File: src/rtl/piso_shiftregister.sv
// Parallel-in / serial-out shift register.
// Accepts a WIDTH-bit word through a valid/ready handshake and presents it
// one bit per cycle on sout, MSB or LSB first. A new word may be accepted
// in the cycle that carries the final bit of the current one, giving a
// gap-free serial stream.
module piso_shiftregister #(
    parameter int WIDTH     = 4,
    parameter int MSB_FIRST = 1
) (
    input  logic             clk,
    input  logic             rst,
    input  logic [WIDTH-1:0] pin,
    input  logic             load_valid,
    output logic             load_ready,
    output logic             sout,
    output logic             sout_valid,
    output logic             done
);

    localparam int CW = (WIDTH > 2) ? $clog2(WIDTH) : 1;
    localparam logic [CW-1:0] CNT_LAST = CW'(WIDTH - 1);

    typedef enum logic {
        IDLE  = 1'b0,
        SHIFT = 1'b1
    } state_t;

    state_t           state, state_n;
    logic [WIDTH-1:0] shreg, shreg_n;
    logic [CW-1:0]    cnt, cnt_n;
    logic             sout_n;
    logic             sout_valid_n;
    logic             done_n;
    logic             accept;

    // Bit that leaves the word first, according to the configured order.
    function automatic logic head_bit(input logic [WIDTH-1:0] w);
        if (MSB_FIRST != 0) begin
            return w[WIDTH-1];
        end
        return w[0];
    endfunction

    // Word with the head bit removed, moving the next bit into head position.
    function automatic logic [WIDTH-1:0] shift_word(input logic [WIDTH-1:0] w);
        if (MSB_FIRST != 0) begin
            return {w[WIDTH-2:0], 1'b0};
        end
        return {1'b0, w[WIDTH-1:1]};
    endfunction

    // Ready while idle or while the final bit of the current word is out.
    assign load_ready = (state == IDLE) || (cnt == '0);
    assign accept     = load_valid && load_ready;

    // Next-state and next-output logic; outputs default to the idle pattern.
    always_comb begin
        state_n      = state;
        shreg_n      = shreg;
        cnt_n        = cnt;
        sout_n       = 1'b0;
        sout_valid_n = 1'b0;
        done_n       = 1'b0;

        if (accept) begin
            // Capture the word and launch its first bit on the next cycle.
            state_n      = SHIFT;
            shreg_n      = pin;
            cnt_n        = CNT_LAST;
            sout_n       = head_bit(pin);
            sout_valid_n = 1'b1;
        end else if (state == SHIFT) begin
            if (cnt != '0) begin
                shreg_n      = shift_word(shreg);
                cnt_n        = cnt - CW'(1);
                sout_n       = head_bit(shift_word(shreg));
                sout_valid_n = 1'b1;
                done_n       = (cnt == CW'(1));
            end else begin
                // Final bit was presented and nothing followed it.
                state_n = IDLE;
            end
        end
    end

    // State, datapath and registered outputs; reset aborts any word in flight.
    always_ff @(posedge clk or posedge rst) begin
        if (rst) begin
            state      <= IDLE;
            shreg      <= '0;
            cnt        <= '0;
            sout       <= 1'b0;
            sout_valid <= 1'b0;
            done       <= 1'b0;
        end else begin
            state      <= state_n;
            shreg      <= shreg_n;
            cnt        <= cnt_n;
            sout       <= sout_n;
            sout_valid <= sout_valid_n;
            done       <= done_n;
        end
    end

endmodule

File: config.mk
export PLATFORM = asap7
export DESIGN_NAME = piso_shiftregister
export DESIGN_NICKNAME = d
export VERILOG_FILES = /design/src/rtl/piso_shiftregister.sv
export SDC_FILE = /design/constraint.sdc
export NUM_CORES = 1
export LEC_CHECK = 0
export BUFFER_PORTS_ARGS = -buffer_cell BUFx4_ASAP7_75t_R
export CORE_AREA = 1 1 5.1 5.3
export CORNER = TC
export DETAILED_ROUTE_END_ITERATION = 16
export DIE_AREA = 0 0 6.1 6.3
export MAX_ROUTING_LAYER = M5
export PLACE_DENSITY = 0.51
export SLEW_MARGIN = 30
export SYNTH_ARGS = -nofsm -noshare
export SYNTH_HDL_FRONTEND = slang
export SYNTH_SLANG_ARGS = --single-unit
export TNS_END_PERCENT = 1
File: constraint.sdc
# times in ps, capacitances in fF
create_clock -name clk -period 210 [get_ports clk]
set_input_delay 42 -clock clk [delete_from_list [all_inputs] [get_ports clk]]
set_output_delay 42 -clock clk [all_outputs]
set_load 2 [all_outputs]
==> impl_metrics.yaml, run 1 <==
run_status:
  outcome: "finished, final reports clean"
timing:
  hold_viol: 0
  max_freq_mhz: 4950
  slew-limit-headroom_pct: 79.4
  period_needed_ps: 202
  setup_viol: 0
  grt_setup_unrepaired: "no"
  fin_setup_tns_ps: 0
  finalClockSkew_ps: 1.01
  tightest_slew_ps: 65.8
  period_share_pct: 96.1
  slew_violations: 0
cts:
  cts_buffers: 3
  cts_buffer_depth: 2
  cts.clk_slew.worst_paths_ps: 15
  cts_root_buffer: "BUFx2"
  cts_hold_buf: 0
  tritoncts: "built"
  clk_latency_ps: 36
  h-tree-depth: 1
  cts.sinks: 8
yosys:
  synth.distinct_cells: 13
  ys_ff_latch: 8
  netlist_instances: 35
  synth.most_common_cell: "DFFASRHQNx1"
  synth_area_leaders: "DFFASRHQNx1 (57%), AOI21x1 (6.6%), NAND2x1 (6.6%)"
  synth_common_cells: "DFFASRHQNx1 (8), INVx1 (7), NAND2x1 (4)"
  synth_top_area_share_pct: 57.3
  syn_avg_cell_area_um2: 0.151
  synth_ff_type: "DFFASRHQNx1"
  yosysSeqAreaShare_pct: 57.3
  synth_top_area_cell: "DFFASRHQNx1"
  ys_warn_count: 1
  synth_area_um2: 5.29
  async_reset_ff_share_pct: 100
power:
  ir_drop_v: 0.00592
  powerDensity_nw_per_um2: 30600
  p_sw_uw: 90.4
  clkPwrFrac_pct: 11.1
  power_frac_comb_pct: 53.9
  seq_power_share_pct: 34.9
  power.leakage_nw: 5.49
  p_int_uw: 166
  switching_share_pct: 35.2
place:
  dp_cells: 85
  port-buffer-count: 10
  place.gp.congestion: 0.498
  hpwl_um: 80.3
worst_setup_path:
  worst-path-max-fanout: 2
  path_class: "reg -> out"
  end_kind: "output pin"
  r2r_end: "shreg[1]$_DFFE_PP0P_"
  rrSetupSlack_ps: 15
  timing.rr.start: "state$_DFF_PP0_"
  worstPathCellList: "AOI21x1 -> INVx4 -> BUFx4f"
  max_stage_delay_ps: 64
  slowest_stage: "DFFASRHQNx1"
  rr_worst_depth: 5
  critPathArrivalTime_ps: 160
  critPathLaunchType: "register"
  critical_path_required_ps: 168
finish:
  insertedDiodeCount: 0
  finalNonFillerCells: 92
  fillCellCount: 91
  multi_input_area_um2: 1.82
  drive_above_1_share_pct: 41.9
  layout.nets: 71
  areaGrowthSynthToFinish_pct: 58.1
  seq_area_um2: 3.03
min_path:
  worstHoldPathType: "in -> async"
job:
  cap_violations: 0
route:
  wl_per_cell_um: 1.05
  via_per_inst: 4.51
  dr.first_iter.drc_count: 4
  first_pass_iters: 2
  via_count: 415
  drc: 0
  routed_wl_um: 97
  antenna_left: 0
floorplanning:
  start_util_pct: 32.3
  core_um2: 16.4
  die_h_um: 6.30
  rows: 15
  die_area_um2: 38.4
  io_pins: 11
  die_w_um: 6.10
global_routing:
  overflow: 0
  grtUsageTotal_pct: 4.75
  grt_first_pass_wirelength_um: 164
  grt_max_degree: 9
  grt_pass1_vias: 391
==> routing by layer <==
| metal | wire length [um] | GRT usage, % |
|---|---|---|
| M2 | 28 | 5.84 |
| M3 | 51 | 7.00 |
| M4 | 14 | 3.67 |
| M5 | 3 | 1.63 |
| M6 | 0 | - |
| M7 | 0 | - |
==> critical path: cells and delay by family, from the launching register on <==
family	cells	cell delay [ps]
AO/OA/AOI/OAI	1	28
buffers and inverters	2	30
flip-flops	1	64
==> state kept, by name, indices dropped and copies added (netlist names) <==
signal / cells
cnt: 2
sout: 1
shreg: 3
state: 1
done: 1
==> layout by cell type (no fill, tap or decap) <==
master	Yosys	layout
AND3x1	2	2
AO21x1	2	2
AOI21x1	3	3
AOI22x1	1	1
BUFx2	0	3
BUFx3	0	7
BUFx4	0	8
BUFx4f	0	2
DFFASRHQNx1	8	8
INVx1	7	6
INVx2	0	1
INVx4	1	1
NAND2x1	4	4
NOR2x1	1	1
OA211x2	3	3
OA21x2	1	1
OR3x1	1	1
TIEHIx1	1	8
==> cell families after synthesis <==
family          count (synthesis)  synth area share, %
other cells                     1                0.826
compound gates                 10                 21.2
simple gates                    8                 13.2
buf+inv                         8                 7.44
flops                           8                 57.3
==> per-stage QoR <==
stage | instance area [um2] | power, mW | utilization, % | worst slack (ps) | hold slack, ps
floorplan | 5.60 | 0.166 | - | 8.91 | 37.6
global placement | 7.76 | 0.208 | 47.3 | 18.0 | 56.6
detailed placement | 7.76 | 0.209 | 47.3 | 17.0 | 58.6
CTS | 8.27 | 0.254 | 50.4 | 4.99 | 23.7
global route | 8.37 | 0.266 | 51.0 | 0.402 | 23.1
finish | 8.37 | 0.256 | 51.0 | 8.09 | 23.5
==> worst max-delay path by stage <==
stage                          startpoint              endpoint  cells past startpoint
after floorplan           state$_DFF_PP0_  shreg[1]$_DFFE_PP0P_                      4
after global placement    state$_DFF_PP0_  shreg[1]$_DFFE_PP0P_                      4
after detailed placement  state$_DFF_PP0_  shreg[2]$_DFFE_PP0P_                      4
after CTS                 state$_DFF_PP0_            sout_valid                      3
after global routing      state$_DFF_PP0_            load_ready                      3
final                     state$_DFF_PP0_            load_ready                      3
==> cell type report <==
cell class	count	share of cell area, %
well taps	30	10.5
repair buffers	17	19.9
multi-input cells	18	21.8
clock buffers	3	2.61
tie cells	8	4.18
inverters	8	4.88
flip-flops and latches	8	36.2
==> timing repair <==
| item | 4_1_cts | 5_1_grt |
|---|---|---|
| resized for setup | 2 | 1 |
| setup endpoints to repair | 2 | 1 |
| setup buffers | 3 | 1 |
==> power by group through the flow <==
stage                     sequential [mW]  combinational (mW)  clock (mW)
final                              0.0896               0.138      0.0285
after global routing               0.0909               0.144      0.0311
after CTS                          0.0896               0.135      0.0292
after detailed placement           0.0907               0.119           0
after global placement             0.0904               0.117           0
after floorplan                    0.0946              0.0715           0
No activity file was read; power rests on OpenSTA's default activity.
==> inputs of run 2 (changes only) <==
==> constraint.sdc (replaced) <==
# times in ps, capacitances in fF
create_clock -name clk -period 250 [get_ports clk]
set_input_delay 50 -clock clk [delete_from_list [all_inputs] [get_ports clk]]
set_output_delay 50 -clock clk [all_outputs]
set_load 2 [all_outputs]
==> impl_metrics.yaml, run 2 (synthesized netlist as in run 1, its figures left out) <==
route:
  dr.first_iter.drc_count: 19
  first_pass_iters: 3
  wl_m4_um: 5
  via_count: 357
  routed_wl_um: 91
  via_per_inst: 4.15
  wl_per_cell_um: 1.06
  wl_m2_um: 32
  drc: 0
  wl_m3_um: 49
  antenna_left: 0
finish:
  largest_register_ffs: 3
  design_area_um2: 7.80
  top_regs: "shreg: 3 flops, cnt: 2 flops"
  regMostFlops: "shreg"
  layout.nets: 65
  insertedDiodeCount: 0
  areaGrowthSynthToFinish_pct: 47.4
  layout_common_cells: "BUFx4 (10), DFFASRHQNx1 (8), TIEHIx1 (8), INVx1 (7), NAND2x1 (4)"
  multi_input_area_um2: 1.82
  seq_area_um2: 3.03
  layout_commonest_cell: "BUFx4"
  drive_above_1_share_pct: 33.9
  fillCellCount: 105
global_routing:
  grt_pass1_vias: 389
  use_m4_pct: 2.41
  gr-usage-m3_pct: 6.67
  grt_first_pass_wirelength_um: 163
  grtUsageTotal_pct: 4.64
  busiest_layer: "M3"
  overflow: 0
  grt_max_degree: 9
  grt_util_m2_pct: 6.63
cts:
  cts_buffers: 3
  cts.sinks: 8
  cts_buffer_depth: 2
  post_cts.repair.setup_buffers: 1
  ctsResizeCount: 0
  cts_root_buffer: "BUFx2"
  clk_latency_ps: 37
  h-tree-depth: 1
  cts_hold_buf: 0
  tritoncts: "built"
  cts.clk_slew.worst_paths_ps: 16
floorplanning:
  die_w_um: 6.10
  rows: 15
  io_pins: 11
  die_area_um2: 38.4
  die_h_um: 6.30
  start_util_pct: 32.3
  core_um2: 16.4
timing:
  hold_viol: 0
  slew-limit-headroom_pct: 79.1
  setup_viol: 0
  finalClockSkew_ps: 2.25
  fin_setup_tns_ps: 0
  period_needed_ps: 238
  slew_violations: 0
  whs_ps: 31.6
  tightest_slew_ps: 67.0
  grt_setup_unrepaired: "no"
  max_freq_mhz: 4200
  period_share_pct: 95.2
run_status:
  outcome: "finished, final reports clean"
power:
  powerDensity_nw_per_um2: 24800
  power.leakage_nw: 4.68
  seq_power_share_pct: 41.6
  switching_share_pct: 36.2
  p_sw_uw: 70.0
  clkPwrFrac_pct: 12.7
  p_int_uw: 123
  ir_drop_v: 0.00436
  power_frac_comb_pct: 45.7
worst_setup_path:
  timing.rr.start: "cnt[1]$_DFFE_PP0P_"
  r2r_end: "shreg[2]$_DFFE_PP0P_"
  critPathLaunchType: "register"
  rrSetupSlack_ps: 59
  critPathArrivalTime_ps: 188
  critical_path_required_ps: 200
  end_kind: "output pin"
  path_class: "reg -> out"
  rr_worst_depth: 4
  worst-path-max-fanout: 6
place:
  place.gp.congestion: 0.495
  port-buffer-count: 10
  postPlaceCellArea_um2: 7.49
  hpwl_um: 73
min_path:
  worstHoldPathType: "in -> async"
job:
  cap_violations: 0
## run 2: layout make-up
cell class | instances | share of cell area [%]
tap | 30 | 11.2
sequential | 8 | 38.9
inverter | 8 | 5.05
multi-input combinational | 18 | 23.4
tie | 8 | 4.49
timing repair buffer | 11 | 14.2
clock buffer | 3 | 2.80
## run 2: power groups by stage
| stage | registers, mW | clock network (mW) | logic (mW) |
|---|---|---|---|
| floorplan | 0.0794 | 0 | 0.0601 |
| global placement | 0.0809 | 0 | 0.0834 |
| detailed placement | 0.0817 | 0 | 0.0839 |
| CTS | 0.0806 | 0.0250 | 0.0893 |
| global route | 0.0818 | 0.0272 | 0.0933 |
| finish | 0.0803 | 0.0245 | 0.0883 |
## run 2: worst max-delay path by stage
stage / from / slack [ps] / cells after the start / to
finish: cnt[1]$_DFFE_PP0P_ / 12 / 3 / load_ready
CTS: cnt[1]$_DFFE_PP0P_ / 12 / 3 / load_ready
global route: state$_DFF_PP0_ / 4 / 3 / load_ready
floorplan: state$_DFF_PP0_ / 49 / 4 / shreg[1]$_DFFE_PP0P_
global placement: state$_DFF_PP0_ / 42 / 3 / load_ready
detailed placement: cnt[1]$_DFFE_PP0P_ / 40 / 4 / shreg[2]$_DFFE_PP0P_
## run 2: layer usage
metal	vias up	share of wire, %
M7	-	0
M6	0	0
M5	0	3.3
M4	9	5.5
M3	15	54
M2	186	35
M1	147	-
## run 2: worst max-delay path: stages (launching register included)
cell         delay (ps)
DFFASRHQNx1          77
AOI21x1              30
INVx4                14
BUFx4                29
## run 2: stage by stage
| step | cells | setup WS, ps | util, % | power [mW] |
|---|---|---|---|---|
| after floorplan | 42 | 48.9 | - | 0.139 |
| after global placement | 82 | 42.2 | 45.7 | 0.164 |
| after detailed placement | 82 | 40.2 | 45.7 | 0.166 |
| after CTS | 86 | 11.7 | 47.6 | 0.195 |
| after global routing | 86 | 4.40 | 47.6 | 0.202 |
| final | 86 | 12.0 | 47.6 | 0.193 |
